Note: the PDK is modified. The flow below ran on ASAP7 with modified .lib files, in which the cells' delays, pin capacitances and power were randomly rescaled. The results are therefore not those of the original ASAP7. The other PDK files (.lef, .gds, wire RC) are unchanged.

File: src/rtl/mem_access_if.sv
// mem_access_if: request/response handshake plus the single-port data memory bus of the load/store unit
interface mem_access_if #(parameter int ADDRSIZE = 64);
    logic                req_valid;
    logic                req_ready;
    logic                req_is_store;
    logic [ADDRSIZE-1:0] req_base;
    logic [8:0]          req_offset;
    logic [ADDRSIZE-1:0] req_wdata;
    logic                rsp_valid;
    logic                rsp_ready;
    logic [ADDRSIZE-1:0] rsp_rdata;
    logic [1:0]          rsp_fault;
    logic [ADDRSIZE-1:0] MemAddress;
    logic [ADDRSIZE-1:0] MemWriteData;
    logic                MemWriteEnable;
    logic                MemReadEnable;
    logic [ADDRSIZE-1:0] MemReadData;
    modport master (
        output req_valid, req_is_store, req_base, req_offset, req_wdata, rsp_ready, MemReadData,
        input  req_ready, rsp_valid, rsp_rdata, rsp_fault, MemAddress, MemWriteData, MemWriteEnable, MemReadEnable
    );
    modport slave (
        input  req_valid, req_is_store, req_base, req_offset, req_wdata, rsp_ready, MemReadData,
        output req_ready, rsp_valid, rsp_rdata, rsp_fault, MemAddress, MemWriteData, MemWriteEnable, MemReadEnable
    );
endinterface

File: src/rtl/mem_access_unit.sv
// mem_access_unit: one-at-a-time LDUR/STUR initiator with alignment/range checks in front of Data_Memory
module mem_access_unit #(
    parameter int ADDRSIZE = 64,
    parameter int MEMSIZE  = 64
) (
    input logic         clk,
    input logic         rst,
    mem_access_if.slave bus
);
    typedef enum logic [1:0] {IDLE, ISSUE, WAIT, RESP} state_t;
    localparam logic [ADDRSIZE-1:0] WORDS = ADDRSIZE'(MEMSIZE);
    state_t              state;
    logic                is_store;
    logic                issue_ok;
    logic [1:0]          fault;
    logic [ADDRSIZE-1:0] addr;
    logic [ADDRSIZE-1:0] rdata;
    logic [ADDRSIZE-1:0] mem_addr;
    logic [ADDRSIZE-1:0] mem_wdata;
    assign addr = bus.req_base + {{(ADDRSIZE-9){bus.req_offset[8]}}, bus.req_offset};
    // strobes are gated by rst so memory never sees one during a reset cycle
    assign issue_ok           = rst && state == ISSUE && fault == 2'b00;
    assign bus.MemWriteEnable = issue_ok && is_store;
    assign bus.MemReadEnable  = issue_ok && !is_store;
    assign bus.req_ready      = state == IDLE;
    assign bus.rsp_valid      = state == RESP;
    assign bus.rsp_rdata      = rdata;
    assign bus.rsp_fault      = fault;
    assign bus.MemAddress     = mem_addr;
    assign bus.MemWriteData   = mem_wdata;
    always_ff @(posedge clk) begin
        if (!rst) begin
            state     <= IDLE;
            is_store  <= 1'b0;
            fault     <= 2'b00;
            rdata     <= '0;
            mem_addr  <= '0;
            mem_wdata <= '0;
        end else begin
            case (state)
                IDLE: if (bus.req_valid) begin
                    state     <= ISSUE;
                    is_store  <= bus.req_is_store;
                    mem_wdata <= bus.req_wdata;
                    mem_addr  <= addr >> 3;
                    rdata     <= '0;
                    fault     <= addr[2:0] != 3'b000 ? 2'b01 : (addr >> 3) >= WORDS ? 2'b10 : 2'b00;
                end
                ISSUE: state <= (fault == 2'b00 && !is_store) ? WAIT : RESP;
                WAIT: begin
                    rdata <= bus.MemReadData;
                    state <= RESP;
                end
                RESP: if (bus.rsp_ready) state <= IDLE;
                default: state <= IDLE;
            endcase
        end
    end
endmodule

File: src/flat_wrapper.sv
// flat-port wrapper written by rule: the top's interface ports become plain ports
module mem_access_unit_flat 
#(
    parameter int ADDRSIZE = 64,
    parameter int MEMSIZE  = 64
)
  (clk, rst, bus_req_valid, bus_req_is_store, bus_req_base, bus_req_offset, bus_req_wdata, bus_rsp_ready, bus_MemReadData, bus_req_ready, bus_rsp_valid, bus_rsp_rdata, bus_rsp_fault, bus_MemAddress, bus_MemWriteData, bus_MemWriteEnable, bus_MemReadEnable);
  mem_access_if #(.ADDRSIZE(ADDRSIZE)) bus_i ();
  input logic clk;
  input logic rst;
  input wire logic [$bits(bus_i.req_valid)-1:0] bus_req_valid;
  input wire logic [$bits(bus_i.req_is_store)-1:0] bus_req_is_store;
  input wire logic [$bits(bus_i.req_base)-1:0] bus_req_base;
  input wire logic [$bits(bus_i.req_offset)-1:0] bus_req_offset;
  input wire logic [$bits(bus_i.req_wdata)-1:0] bus_req_wdata;
  input wire logic [$bits(bus_i.rsp_ready)-1:0] bus_rsp_ready;
  input wire logic [$bits(bus_i.MemReadData)-1:0] bus_MemReadData;
  output wire logic [$bits(bus_i.req_ready)-1:0] bus_req_ready;
  output wire logic [$bits(bus_i.rsp_valid)-1:0] bus_rsp_valid;
  output wire logic [$bits(bus_i.rsp_rdata)-1:0] bus_rsp_rdata;
  output wire logic [$bits(bus_i.rsp_fault)-1:0] bus_rsp_fault;
  output wire logic [$bits(bus_i.MemAddress)-1:0] bus_MemAddress;
  output wire logic [$bits(bus_i.MemWriteData)-1:0] bus_MemWriteData;
  output wire logic [$bits(bus_i.MemWriteEnable)-1:0] bus_MemWriteEnable;
  output wire logic [$bits(bus_i.MemReadEnable)-1:0] bus_MemReadEnable;
  assign bus_i.req_valid = bus_req_valid;
  assign bus_i.req_is_store = bus_req_is_store;
  assign bus_i.req_base = bus_req_base;
  assign bus_i.req_offset = bus_req_offset;
  assign bus_i.req_wdata = bus_req_wdata;
  assign bus_i.rsp_ready = bus_rsp_ready;
  assign bus_i.MemReadData = bus_MemReadData;
  assign bus_req_ready = bus_i.req_ready;
  assign bus_rsp_valid = bus_i.rsp_valid;
  assign bus_rsp_rdata = bus_i.rsp_rdata;
  assign bus_rsp_fault = bus_i.rsp_fault;
  assign bus_MemAddress = bus_i.MemAddress;
  assign bus_MemWriteData = bus_i.MemWriteData;
  assign bus_MemWriteEnable = bus_i.MemWriteEnable;
  assign bus_MemReadEnable = bus_i.MemReadEnable;
  mem_access_unit #(.ADDRSIZE(ADDRSIZE), .MEMSIZE(MEMSIZE)) u_core (.clk(clk), .rst(rst), .bus(bus_i));
endmodule
File: config.mk
export PLATFORM = asap7
export DESIGN_NAME = mem_access_unit_flat
export DESIGN_NICKNAME = d
export VERILOG_FILES = /design/src/rtl/mem_access_if.sv /design/src/rtl/mem_access_unit.sv /design/src/flat_wrapper.sv
export SDC_FILE = /design/constraint.sdc
export NUM_CORES = 1
export LEC_CHECK = 0
export BC_NLDM_LIB_FILES = /design/modified/asap7sc7p5t_AO_RVT_FF_nldm_211120.lib /design/modified/asap7sc7p5t_INVBUF_RVT_FF_nldm_220122.lib /design/modified/asap7sc7p5t_OA_RVT_FF_nldm_211120.lib /design/modified/asap7sc7p5t_SIMPLE_RVT_FF_nldm_211120.lib /design/modified/asap7sc7p5t_SEQ_RVT_FF_nldm_220123.lib
export BUFFER_PORTS_ARGS = -buffer_cell BUFx2_ASAP7_75t_R
export CORE_ASPECT_RATIO = 0.7
export CORE_MARGIN = 2
export CORE_UTILIZATION = 60
export CORNER = BC
export CTS_CLUSTER_DIAMETER = 10
export CTS_CLUSTER_SIZE = 10
export DETAILED_ROUTE_END_ITERATION = 10
export HOLD_SLACK_MARGIN = 6.0
export PLACE_DENSITY_LB_ADDON = 0.2
export SYNTH_ARGS = -nofsm -noshare
export SYNTH_HDL_FRONTEND = slang
export SYNTH_SLANG_ARGS = --single-unit
File: constraint.sdc
# times in ps, capacitances in fF
create_clock -name clk -period 513 [get_ports clk]
set_input_delay 25.65 -clock clk [delete_from_list [all_inputs] [get_ports clk]]
set_output_delay 25.65 -clock clk [all_outputs]
set_load 0.5 [all_outputs]
File: asap7_excerpts/config.mk
# From asap7/config.mk (excerpt)
# The design's config.mk overrides what is set with ?=.
export DONT_USE_CELLS          = *x1p*_ASAP7* *xp*_ASAP7*
export DONT_USE_CELLS          += SDF* ICG*
export PLACE_DENSITY ?= 0.60
export MIN_ROUTING_LAYER       ?= M2
export MIN_CLK_ROUTING_LAYER   ?= M4
export MAX_ROUTING_LAYER       ?= M7
File: asap7_excerpts/tech.lef
# From asap7/lef/asap7_tech_1x_201209.lef (excerpt)
LAYER M1
  TYPE ROUTING ;
  DIRECTION VERTICAL ;
  PITCH 0.036 ;
  WIDTH 0.018 ;
END M1
LAYER M2
  TYPE ROUTING ;
  DIRECTION HORIZONTAL ;
  WIDTH 0.018 ;
  PITCH 0.045 0.036 ;
END M2
LAYER M3
  TYPE ROUTING ;
  DIRECTION VERTICAL ;
  PITCH 0.036 ;
  WIDTH 0.018 ;
END M3
LAYER M4
  TYPE ROUTING ;
  DIRECTION HORIZONTAL ;
  PITCH 0.048 ;
  WIDTH 0.024 ;
END M4
LAYER M5
  TYPE ROUTING ;
  DIRECTION VERTICAL ;
  PITCH 0.048 ;
  WIDTH 0.024 ;
END M5
LAYER M6
  TYPE ROUTING ;
  DIRECTION HORIZONTAL ;
  PITCH 0.064 ;
  WIDTH 0.032 ;
END M6
LAYER M7
  TYPE ROUTING ;
  DIRECTION VERTICAL ;
  PITCH 0.064 ;
  WIDTH 0.032 ;
  TYPE ROUTING ;
  DIRECTION VERTICAL ;
END M7
# From asap7/lef/asap7sc7p5t_28_R_1x_220121a.lef (excerpt)
SITE asap7sc7p5t
  CLASS CORE ;
  SIZE 0.054 BY 0.270 ;
END asap7sc7p5t
File: asap7_excerpts/setRC.tcl
# From asap7/setRC.tcl (excerpt)
# Resistance in kohm and capacitance in fF, per um of wire. Final timing uses extracted values instead.
set_layer_rc -layer M2 -resistance 4.62311E-02 -capacitance 1.84542E-01
set_layer_rc -layer M3 -resistance 3.63251E-02 -capacitance 1.53955E-01
set_layer_rc -layer M4 -resistance 2.03083E-02 -capacitance 1.89434E-01
set_layer_rc -layer M5 -resistance 1.93005E-02 -capacitance 1.71593E-01
set_layer_rc -layer M6 -resistance 1.18619E-02 -capacitance 1.76146E-01
set_layer_rc -layer M7 -resistance 1.25311E-02 -capacitance 1.47030E-01
set_wire_rc -signal -resistance 3.23151E-02 -capacitance 1.73323E-01
set_wire_rc -clock -resistance 5.13971E-02 -capacitance 1.44549E-01
File: asap7_excerpts/modified/cells.lib
/* modified .lib (not the original values) */
/* Excerpt of the modified library that the flow read. Cells: for some kinds of gate, the type with
   the most total area after synthesis. It also covers part of the worst setup path after layout.
   Delay tables are given for some arcs of that path, cut to the rows and columns near its slews and
   loads. Where several tables fit an arc's edges, the slowest sets its delay; tables that set no
   delay on this path are left out. The other tables are samples, cut to their first index points.
   All files have the units and conditions of the first. Everything else is left out. */
/* /design/modified/asap7sc7p5t_AO_RVT_FF_nldm_211120.lib (modified) */
library (asap7sc7p5t_AO_RVT_FF_nldm_211120) {
  delay_model : table_lookup;
  capacitive_load_unit (1,ff);
  leakage_power_unit : "1pW";
  time_unit : "1ps";
  voltage_unit : "1V";
  nom_voltage : 0.77;
  lu_table_template (delay_template_7x7_x1) {
    variable_1 : input_net_transition;
    variable_2 : total_output_net_capacitance;
  }
  cell (AO21x1_ASAP7_75t_R) {
    area : 0.08748;
    pin (Y) {
      direction : output;
      function : "(A1 * A2) + (B)";
      max_capacitance : 46.08;
      timing () {
        related_pin : "B";
        timing_sense : positive_unate;
        timing_type : combinational;
        when : "(!A1 * A2)";
        cell_rise (delay_template_7x7_x1) {
          index_1 ("5, 10, 20");
          index_2 ("1.44, 2.88");
          values ( \
            "10.8556, 14.2642", \
            "12.1264, 15.5457", \
            "14.01, 17.4634" \
          );
        }
      }
    }
    pin (A1) {
      direction : input;
      capacitance : 0.520807;
    }
    pin (A2) {
      direction : input;
      capacitance : 0.532705;
    }
    pin (B) {
      direction : input;
      capacitance : 0.532949;
    }
  }
  cell (AO32x1_ASAP7_75t_R) {
    area : 0.11664;
    leakage_power () {
      value : 65.6499;
    }
    pin (Y) {
      direction : output;
      function : "(A1 * A2 * A3) + (B1 * B2)";
      max_capacitance : 46.08;
    }
    pin (A1) {
      direction : input;
      capacitance : 0.466984;
    }
    pin (A2) {
      direction : input;
      capacitance : 0.394579;
    }
    pin (A3) {
      direction : input;
      capacitance : 0.434656;
    }
    pin (B1) {
      direction : input;
      capacitance : 0.408164;
    }
    pin (B2) {
      direction : input;
      capacitance : 0.372195;
    }
  }
}
/* /design/modified/asap7sc7p5t_INVBUF_RVT_FF_nldm_220122.lib (modified) */
library (asap7sc7p5t_INVBUF_RVT_FF_nldm_211120) {
  lu_table_template (delay_template_7x7_x1) {
    variable_1 : input_net_transition;
    variable_2 : total_output_net_capacitance;
  }
  power_lut_template (power_template_7x7_x1) {
    variable_1 : input_transition_time;
    variable_2 : total_output_net_capacitance;
  }
  cell (BUFx2_ASAP7_75t_R) {
    area : 0.0729;
    leakage_power () {
      value : 60.885;
    }
    pin (Y) {
      direction : output;
      function : "A";
      max_capacitance : 92.16;
      internal_power () {
        related_pin : "A";
        rise_power (power_template_7x7_x1) {
          index_1 ("5, 10");
          index_2 ("1.44, 2.88");
          values ( \
            "0.119413, 0.124862", \
            "0.115838, 0.120583" \
          );
        }
      }
    }
    pin (A) {
      direction : input;
      capacitance : 0.450093;
    }
  }
  cell (BUFx6f_ASAP7_75t_R) {
    area : 0.1458;
    pin (Y) {
      direction : output;
      function : "A";
      max_capacitance : 184.32;
      timing () {
        related_pin : "A";
        timing_sense : positive_unate;
        timing_type : combinational;
        cell_rise (delay_template_7x7_x1) {
          index_1 ("40, 80");
          index_2 ("23.04, 46.08, 92.16");
          values ( \
            "30.9689, 42.2002, 64.4311", \
            "36.0163, 47.1121, 69.4557" \
          );
        }
      }
    }
    pin (A) {
      direction : input;
      capacitance : 1.03986;
    }
  }
  cell (INVx1_ASAP7_75t_R) {
    area : 0.04374;
    leakage_power () {
      value : 22.179;
    }
    pin (Y) {
      direction : output;
      function : "!A";
      max_capacitance : 46.08;
      timing () {
        related_pin : "A";
        timing_sense : negative_unate;
        timing_type : combinational;
        cell_rise (delay_template_7x7_x1) {
          index_1 ("5, 10");
          index_2 ("0.72, 1.44, 2.88");
          values ( \
            "4.01549, 5.54232, 8.53211", \
            "5.15819, 6.84248, 9.8188" \
          );
        }
      }
    }
    pin (A) {
      direction : input;
      capacitance : 0.676879;
    }
  }
}
/* /design/modified/asap7sc7p5t_OA_RVT_FF_nldm_211120.lib (modified) */
library (asap7sc7p5t_OA_RVT_FF_nldm_211120) {
  lu_table_template (delay_template_7x7_x1) {
    variable_1 : input_net_transition;
    variable_2 : total_output_net_capacitance;
  }
  power_lut_template (power_template_7x7_x1) {
    variable_1 : input_transition_time;
    variable_2 : total_output_net_capacitance;
  }
  cell (OA211x2_ASAP7_75t_R) {
    area : 0.11664;
    leakage_power () {
      value : 69.2181;
    }
    pin (Y) {
      direction : output;
      function : "(A1 * B * C) + (A2 * B * C)";
      max_capacitance : 92.16;
      internal_power () {
        related_pin : "C";
        when : "(!A1 * A2 * B)";
        rise_power (power_template_7x7_x1) {
          index_1 ("5, 10");
          index_2 ("1.44, 2.88, 5.76");
          values ( \
            "0.128192, 0.131543, 0.136701", \
            "0.127003, 0.130241, 0.135443" \
          );
        }
      }
    }
    pin (A1) {
      direction : input;
      capacitance : 0.395051;
    }
    pin (A2) {
      direction : input;
      capacitance : 0.416406;
    }
    pin (B) {
      direction : input;
      capacitance : 0.319022;
    }
    pin (C) {
      direction : input;
      capacitance : 0.326501;
    }
  }
  cell (OA21x2_ASAP7_75t_R) {
    area : 0.10206;
    pin (Y) {
      direction : output;
      function : "(A1 * B) + (A2 * B)";
      max_capacitance : 92.16;
      timing () {
        related_pin : "A1";
        timing_sense : positive_unate;
        timing_type : combinational;
        cell_rise (delay_template_7x7_x1) {
          index_1 ("10, 20, 40, 80");
          index_2 ("1.44, 2.88, 5.76");
          values ( \
            "19.1526, 21.9873, 26.838", \
            "22.2906, 25.0961, 29.9369", \
            "26.8898, 29.7655, 34.6641", \
            "32.9942, 35.9089, 40.7651" \
          );
        }
      }
    }
    pin (A1) {
      direction : input;
      capacitance : 0.451401;
    }
    pin (A2) {
      direction : input;
      capacitance : 0.473398;
    }
    pin (B) {
      direction : input;
      capacitance : 0.464514;
    }
  }
}
/* /design/modified/asap7sc7p5t_SIMPLE_RVT_FF_nldm_211120.lib (modified) */
library (asap7sc7p5t_SIMPLE_RVT_FF_nldm_250407) {
  lu_table_template (delay_template_7x7) {
    variable_1 : input_net_transition;
    variable_2 : total_output_net_capacitance;
  }
  cell (AND2x2_ASAP7_75t_R) {
    area : 0.08748;
    cell_leakage_power : 91.3895;
    leakage_power () {
      value : 91.3895;
    }
    pin (Y) {
      direction : output;
      function : "(A * B)";
      max_capacitance : 92.16;
    }
    pin (A) {
      direction : input;
      capacitance : 0.429801;
    }
    pin (B) {
      direction : input;
      capacitance : 0.438528;
    }
  }
  cell (AND4x1_ASAP7_75t_R) {
    area : 0.10206;
    pin (Y) {
      direction : output;
      function : "(A * B * C * D)";
      max_capacitance : 46.08;
      timing () {
        related_pin : "B";
        timing_sense : positive_unate;
        timing_type : combinational;
        cell_rise (delay_template_7x7) {
          index_1 ("5, 10, 20");
          index_2 ("0.72, 1.44");
          values ( \
            "27.0457, 30.8936", \
            "28.26, 32.0982", \
            "30.8783, 34.7083" \
          );
        }
      }
    }
    pin (A) {
      direction : input;
      capacitance : 0.499768;
    }
    pin (B) {
      direction : input;
      capacitance : 0.466533;
    }
    pin (C) {
      direction : input;
      capacitance : 0.465204;
    }
    pin (D) {
      direction : input;
      capacitance : 0.478843;
    }
  }
  cell (MAJx2_ASAP7_75t_R) {
    area : 0.13122;
    cell_leakage_power : 139.002;
    leakage_power () {
      value : 139.002;
    }
    pin (Y) {
      direction : output;
      function : "(A * B) + (A * C) + (B * C)";
      max_capacitance : 92.16;
      timing () {
        related_pin : "A";
        timing_sense : positive_unate;
        timing_type : combinational;
        cell_rise (delay_template_7x7) {
          index_1 ("5, 10");
          index_2 ("1.44, 2.88");
          values ( \
            "16.076, 18.5631", \
            "17.4732, 19.9565" \
          );
        }
      }
    }
    pin (A) {
      direction : input;
      capacitance : 0.534672;
    }
    pin (B) {
      direction : input;
      capacitance : 1.01307;
    }
    pin (C) {
      direction : input;
      capacitance : 0.872419;
    }
  }
  cell (NAND2x1_ASAP7_75t_R) {
    area : 0.08748;
    cell_leakage_power : 56.2276;
    leakage_power () {
      value : 56.2276;
    }
    pin (Y) {
      direction : output;
      function : "(!A) + (!B)";
      max_capacitance : 46.08;
      timing () {
        related_pin : "A";
        timing_sense : negative_unate;
        timing_type : combinational;
        cell_rise (delay_template_7x7) {
          index_1 ("5, 10");
          index_2 ("0.72, 1.44");
          values ( \
            "11.0896, 13.9528", \
            "13.4334, 16.3137" \
          );
        }
      }
    }
    pin (A) {
      direction : input;
      capacitance : 0.722917;
    }
    pin (B) {
      direction : input;
      capacitance : 0.723969;
    }
  }
  cell (NOR2x1_ASAP7_75t_R) {
    area : 0.08748;
    cell_leakage_power : 55.9649;
    leakage_power () {
      value : 55.9649;
    }
    pin (Y) {
      direction : output;
      function : "(!A * !B)";
      max_capacitance : 46.08;
      timing () {
        related_pin : "A";
        timing_sense : negative_unate;
        timing_type : combinational;
        cell_rise (delay_template_7x7) {
          index_1 ("5, 10");
          index_2 ("0.72, 1.44");
          values ( \
            "5.83477, 7.45926", \
            "6.88282, 8.55916" \
          );
        }
      }
    }
    pin (A) {
      direction : input;
      capacitance : 0.947813;
    }
    pin (B) {
      direction : input;
      capacitance : 0.960645;
    }
  }
  cell (OR2x2_ASAP7_75t_R) {
    area : 0.08748;
    cell_leakage_power : 115.343;
    leakage_power () {
      value : 115.343;
    }
    pin (Y) {
      direction : output;
      function : "(A) + (B)";
      max_capacitance : 92.16;
      timing () {
        related_pin : "A";
        timing_sense : positive_unate;
        timing_type : combinational;
        cell_rise (delay_template_7x7) {
          index_1 ("5, 10");
          index_2 ("1.44, 2.88");
          values ( \
            "15.8549, 18.4693", \
            "17.5873, 20.1949" \
          );
        }
      }
    }
    pin (A) {
      direction : input;
      capacitance : 0.528189;
    }
    pin (B) {
      direction : input;
      capacitance : 0.526279;
    }
  }
  cell (TIELOx1_ASAP7_75t_R) {
    area : 0.04374;
    cell_leakage_power : 1.3226;
    leakage_power () {
      value : 1.3226;
    }
    pin (L) {
      direction : output;
      function : "0";
    }
  }
  cell (XNOR2x2_ASAP7_75t_R) {
    area : 0.16038;
    cell_leakage_power : 126.579;
    leakage_power () {
      value : 126.579;
    }
    pin (Y) {
      direction : output;
      function : "(A * B) + (!A * !B)";
      max_capacitance : 92.16;
      timing () {
        related_pin : "A";
        timing_sense : non_unate;
        timing_type : combinational;
        cell_rise (delay_template_7x7) {
          index_1 ("5, 10, 20");
          index_2 ("1.44, 2.88, 5.76");
          values ( \
            "15.9662, 17.7121, 20.8466", \
            "16.8558, 18.6059, 21.7373", \
            "18.4129, 20.1608, 23.3002" \
          );
        }
      }
    }
    pin (A) {
      direction : input;
      capacitance : 1.04977;
    }
    pin (B) {
      direction : input;
      capacitance : 0.98391;
    }
  }
}
/* /design/modified/asap7sc7p5t_SEQ_RVT_FF_nldm_220123.lib (modified) */
library (asap7sc7p5t_SEQ_RVT_FF_nldm_220123) {
  lu_table_template (delay_template_7x7) {
    variable_1 : input_net_transition;
    variable_2 : total_output_net_capacitance;
  }
  power_lut_template (passive_power_template_7x1) {
    variable_1 : input_transition_time;
  }
  cell (DFFHQNx1_ASAP7_75t_R) {
    area : 0.2916;
    leakage_power () {
      value : 123.572;
    }
    pin (QN) {
      direction : output;
      function : "IQN";
      max_capacitance : 46.08;
      timing () {
        related_pin : "CLK";
        timing_sense : non_unate;
        timing_type : rising_edge;
        cell_rise (delay_template_7x7) {
          index_1 ("5, 10, 20");
          index_2 ("0.72, 1.44");
          values ( \
            "25.3162, 27.8147", \
            "26.4959, 28.9645", \
            "28.4188, 30.9188" \
          );
        }
      }
    }
    pin (CLK) {
      direction : input;
      capacitance : 0.464589;
      internal_power () {
        when : "(!D * !QN)";
        fall_power (passive_power_template_7x1) {
          index_1 ("5, 10, 20");
          values ( \
            "0.562052, 0.557515, 0.553478" \
          );
        }
      }
    }
    pin (D) {
      direction : input;
      capacitance : 0.553001;
    }
    ff (IQN,IQNN) {
      clocked_on : "CLK";
      next_state : "!D";
    }
  }
}
The following results are with the modified .lib, not the original.
# Word-level counts from Yosys, hierarchy flattened
# Cells that the tools add are included.
# op_classes
n_mux	8
addsub	1
order_cmp	1
eq_ne	5
n_reduce_logical	13
# op_table
operator	n
$pmux W64 S2	1
$add A64 B64 Y64	1
$mux W64	1
$ge A61 B7 Y1 const B	1
$mux W2	4
$pmux W2 S4	1
$reduce_and A2 Y1	3
$logic_and A1 B1 Y1	5
$eq A2 B2 Y1 const B	2
$logic_not A2 Y1	2
$ne A2 B2 Y1 const B	2
$reduce_bool A3 Y1	1
$eq A2 B1 Y1 const B	1
$reduce_bool A2 Y1	1
$logic_not A1 Y1	1
$mux W1	1
# totals
out_inout_bits	198
in_bits	206
register_bits	194

# Longest topological paths before layout
# depth
depth_word	4
mapped_depth	14
mapped_depth_nobuf	11

# Worst setup path before layout
# No wires, ideal clock.
# synth_timing
kind	in2reg
startpoint	input bus_req_base[12]
endpoint	register u_core.fault[1] (netlist: u_core.bus.rsp_fault[1])
slack_ps	173.5
arrival_ps	333.0
cell_stages	12
required_ps	506.5
path_buffers	1
path_cell_list	BUFx3 OR4x1 OR2x2 NAND2x2 AOI221x1 OA211x2 OA21x2 XNOR2x2 AND5x1 AND5x1 AND5x1 AOI21x1
# synth_via
elab_chain_len	4
# synth_rtl
element	line	source
start: declaration	flat_wrapper.sv:13	input wire logic [$bits(bus_i.req_base)-1:0] bus_req_base;
$add A64 B64 Y64	mem_access_unit.sv:20	assign addr = bus.req_base + {{(ADDRSIZE-9){bus.req_offset[8]}}, bus.req_offset};
$ge A61 B7 Y1	mem_access_unit.sv:47	fault <= addr[2:0] != 3'b000 ? 2'b01 : (addr >> 3) >= WORDS ? 2'b10 : 2'b00;
$mux W2 (2 in series)	mem_access_unit.sv:47	
end signal: assignment	mem_access_unit.sv:47	
end: declaration	mem_access_unit.sv:15	logic [1:0] fault;
# No other way between the ends.
# A chain may end at the register's enable or synchronous reset.

# Worst setup path in the final report
# layout_timing
startpoint	input bus_req_offset[8]
endpoint	register u_core.fault[1] (netlist: u_core.bus.rsp_fault[1])
# layout_via
elab_chain_len	4
# layout_rtl
element	line	source
start: declaration	flat_wrapper.sv:14	input wire logic [$bits(bus_i.req_offset)-1:0] bus_req_offset;
$add A64 B64 Y64	mem_access_unit.sv:20	
$ge A61 B7 Y1	mem_access_unit.sv:47	
$mux W2 (2 in series)	mem_access_unit.sv:47	
# No other way between the ends.

# Cells and area after synthesis, for the excerpt's cell types
# synth_cell_usage
cell	n	total_area_um2
DFFHQNx1	194	56.570
BUFx2	230	16.767
OA211x2	135	15.746
XNOR2x2	86	13.793
INVx1	252	11.022
OR2x2	120	10.498
AND2x2	100	8.748
AO32x1	69	8.048
NAND2x1	78	6.823
OA21x2	47	4.797
AO21x1	54	4.724
NOR2x1	47	4.112
AND4x1	26	2.654
BUFx6f	5	0.729
MAJx2	3	0.394
TIELOx1	1	0.044
types not in the excerpt (29)	381	47.312
all cells	1828	212.781

# Worst setup path after layout, arc by arc
# Loads are pin plus wire capacitance. Wire resistance can move a delay away from a plain table lookup.
# layout_path_start
kind	in2reg
input_arrival_ps	25.6
# layout_path_arcs
cell	pins	edge_in_out	wire_delay_in_ps	in_slew_ps	load_fF	cell_delay_ps	t_out_ps
BUFx3	A -> Y	rise -> rise	0.1	0.2	21.50	28.2	53.9
BUFx6f	A -> Y	rise -> rise	6.9	56.7	45.62	30.9	91.7
BUFx3	A -> Y	rise -> rise	27.0	98.6	19.80	44.3	163.1
AND3x1	A -> Y	rise -> rise	2.8	50.7	0.59	32.0	197.9
AO21x1	B -> Y	rise -> rise	0.0	12.0	2.60	15.1	213.0
AND2x2	B -> Y	rise -> rise	0.5	16.6	1.20	23.0	236.5
AND4x1	B -> Y	rise -> rise	0.2	10.4	0.61	27.7	264.4
AO21x1	A2 -> Y	rise -> rise	0.0	12.9	4.77	22.1	286.6
OA21x2	A1 -> Y	rise -> rise	0.5	28.4	0.71	22.8	309.9
AND5x1	E -> Y	rise -> rise	0.1	7.7	1.43	42.0	352.0
AND5x2	A -> Y	rise -> rise	0.2	21.3	1.06	34.0	386.2
AND5x1	E -> Y	rise -> rise	0.1	14.6	1.18	42.1	428.5
AOI21x1	A2 -> Y	rise -> fall	0.1	19.4	0.63	6.9	435.5
# layout_path_end
arrival_ps	435.5
required_ps	568.2
slack_ps	132.6

The following results are with the modified .lib, not the original.
==> flow_summary.toml <==
[placed_design]
finalWeightedCongestion = 0.620
place_area_um2 = 226
place_inst = 2089
io_buffers = 400
dp_hpwl_mm = 4.90
post-place-ws_ps = 87.2

[final_layout]
stdcell_count = 2320
layout-drive-gt1-share_pct = 53.9
num_antenna_cells = 0
design_area_um2 = 249
final_common_cell = "BUFx2"
area_growth_syn_to_layout_pct = 17.0
post-route-util_pct = 72.2
mostFrequentLayoutCells = "BUFx2 (598), INVx1 (252), DFFHQNx1 (194)"
nets = 2399

[setup_path]
rr_endpoint = "u_core.bus.MemWriteData[59]"
r2r-start = "u_core.state[0]"
start_kind = "primary input"
crit_required_ps = 568
crit_fanout = 52
setup.worst_path.class = "primary input to flip-flop"
reg2reg_setup_slack_ps = 239
ff2ff_path_depth = 5
cp-end-kind = "flip-flop"
arrival_ps = 436

[yosys]
synthArstFlopShare_pct = 0
netlist_area_um2 = 213
ys_warn_count = 1
synth_area_per_cell_um2 = 0.116
syn_inst = 1828
yosysSeqAreaShare_pct = 26.6
ys_ff_latch = 194
synth.distinct_cells = 45
synth_flop_cell = "DFFHQNx1"

[global_routing]
grt_pass1_wl_mm = 9.64
gr-total-overflow = 0
grt_util_all_layers_pct = 14.5
grt_max_degree = 160
grt_pass1_vias = 16800

[worst_hold_path]
hold_path_class = "primary input to flip-flop"
min_from = "bus_req_valid"
worst_hold_path.num_cells = 5
whs_endpoint = "u_core.state[0]"

[power_and_ir_drop]
ir_drop_mv = 2.67
p_per_area_nw_per_um2 = 5840
leakage_nw = 133
finalPower_mw = 1.45

[die]
dieWidth_um = 26.5
die_area_um2 = 524
start_util_pct = 61.7
rows = 57
core_region_area_um2 = 345
die_y_um = 19.8
io_pins = 404

[timing]
fmax_ghz = 2.63
hold-worst-slack_ps = 8.24
post-route-period-util_pct = 74.1
rsz0062_at_grt = "false"
fin_ws_ps = 133
hold_viol = 0
slew_violations = 0
tightest_slew_ps = 243
setup_viol = 0
finClkSkew_ps = 5.85
maxSlewHeadroom_pct = 23.9
period_needed_ps = 380
tns_ps = 0

[job]
cap_violations = 0

[clock_tree]
clock-root-buffer = "BUFx8"
path_clk_slew_ps = 12
clk_latency_ps = 60
htree_levels = 4
cts_buffers = 17
clock_sinks = 194
post_cts_resize_count = 0
cts.path.max_buffers = 2
cts_tree = "built"
cts_setup_buffers = 0

[detailed_routing]
routed_wl_mm = 6.59
dr_wl_m4_um = 958
vias = 19000
drc_errors = 0
wire_per_inst_um = 2.84
routed-wl-m3_mm = 3.09
vias_per_cell = 8.19
ant_nets = 0
dr.pass1.iters = 4
drtIter0Drc = 519
m2_length_mm = 2.13

[run_status]
status = "finished, final reports clean"
-- state kept, by name, indices dropped and copies added, names as in the netlist --
register,cells
u_core.bus.rsp_rdata,64
u_core.is_store,1
u_core.state,2
u_core.bus.rsp_fault,2
u_core.bus.MemWriteData,64
u_core.bus.MemAddress,61
-- worst max-delay path: stages --
cell     delay [ps]
BUFx3            28
BUFx6f           31
BUFx3            44
AND3x1           32
AO21x1           15
AND2x2           23
AND4x1           28
AO21x1           22
OA21x2           23
AND5x1           42
AND5x2           34
AND5x1           42
AOI21x1           7
-- how the worst max path moves through the flow --
stage / from / to / slack (ps)
3_3_place_gp: bus_req_offset[8] / u_core.bus.rsp_fault[1] / 93
2_1_floorplan: bus_req_base[12] / u_core.bus.rsp_fault[1] / 173
4_1_cts: bus_req_offset[8] / u_core.bus.rsp_fault[1] / 151
5_1_grt: bus_req_offset[8] / u_core.bus.rsp_fault[1] / 131
6_report: bus_req_offset[8] / u_core.bus.rsp_fault[1] / 133
3_5_place_dp: bus_req_offset[8] / u_core.bus.rsp_fault[1] / 87
-- cell type report --
cell class / instances / area, um^2
fill: 1677 / 96.0
sequential: 194 / 56.6
clock inverter: 14 / 2.51
multi-input combinational: 1114 / 125
tap: 114 / 3.32
clock buffer: 18 / 5.42
tie: 3 / 0.131
inverter: 253 / 11.1
timing repair buffer: 610 / 44.9
-- cell families after synthesis --
family / after synthesis / synth area share (%)
other: 1 / 0.0206
and+or+nand+nor: 555 / 24.6
AOI/OAI and AO/OA: 438 / 24.9
buffers and inverters: 519 / 14.8
adders and majority gates: 3 / 0.185
DFF: 194 / 26.6
xor gates and xnor gates: 118 / 8.90
-- cells in the mapped netlist, drive strengths merged (6+ instances only) --
| master | n | area (um^2) |
|---|---|---|
| BUF | 266 | 20.3 |
| INV | 253 | 11.1 |
| DFFHQN | 194 | 56.6 |
| OA211 | 135 | 15.7 |
| OR2 | 120 | 10.5 |
| AND2 | 100 | 8.75 |
| XNOR2 | 86 | 13.8 |
| OR4 | 80 | 8.16 |
| NAND2 | 79 | 6.97 |
| AO32 | 69 | 8.05 |
| AO21 | 54 | 4.72 |
| NOR2 | 47 | 4.11 |
| OA21 | 47 | 4.80 |
| OAI21 | 32 | 3.73 |
| XOR2 | 32 | 5.15 |
| OR5 | 28 | 3.27 |
| AND3 | 27 | 2.36 |
| AND4 | 26 | 2.65 |
| OR3 | 23 | 2.01 |
| AO22 | 19 | 2.54 |
| AOI21 | 18 | 2.10 |
| AND5 | 17 | 2.33 |
| AOI22 | 17 | 2.48 |
| AOI211 | 11 | 1.92 |
| AO221 | 10 | 1.46 |
| AOI221 | 9 | 1.84 |
| NAND3 | 6 | 0.962 |
| OA31 | 6 | 1.31 |
-- layer usage --
metal | up-vias | share of wire [%] | global-route usage (%)
M1 | 6925 | - | -
M2 | 9902 | 32 | 30.7
M3 | 1807 | 47 | 28.7
M4 | 363 | 15 | 6.38
M5 | 2 | 6.2 | 5.31
M6 | 0 | 0 | 0
M7 | - | 0 | 0
-- power breakdown --
group	total [mW]	leakage (nW)	internal [mW]	switching, mW
logic	0.492	102	0.219	0.272
clock network	0.437	4.84	0.176	0.261
registers	0.525	25.8	0.508	0.0175
-- timing repair --
action	in CTS	in global routing
hold buffers	198	1
setup endpoints to repair	0	0
hold endpoints to repair	133	1
(Power assumes the default switching activity.)
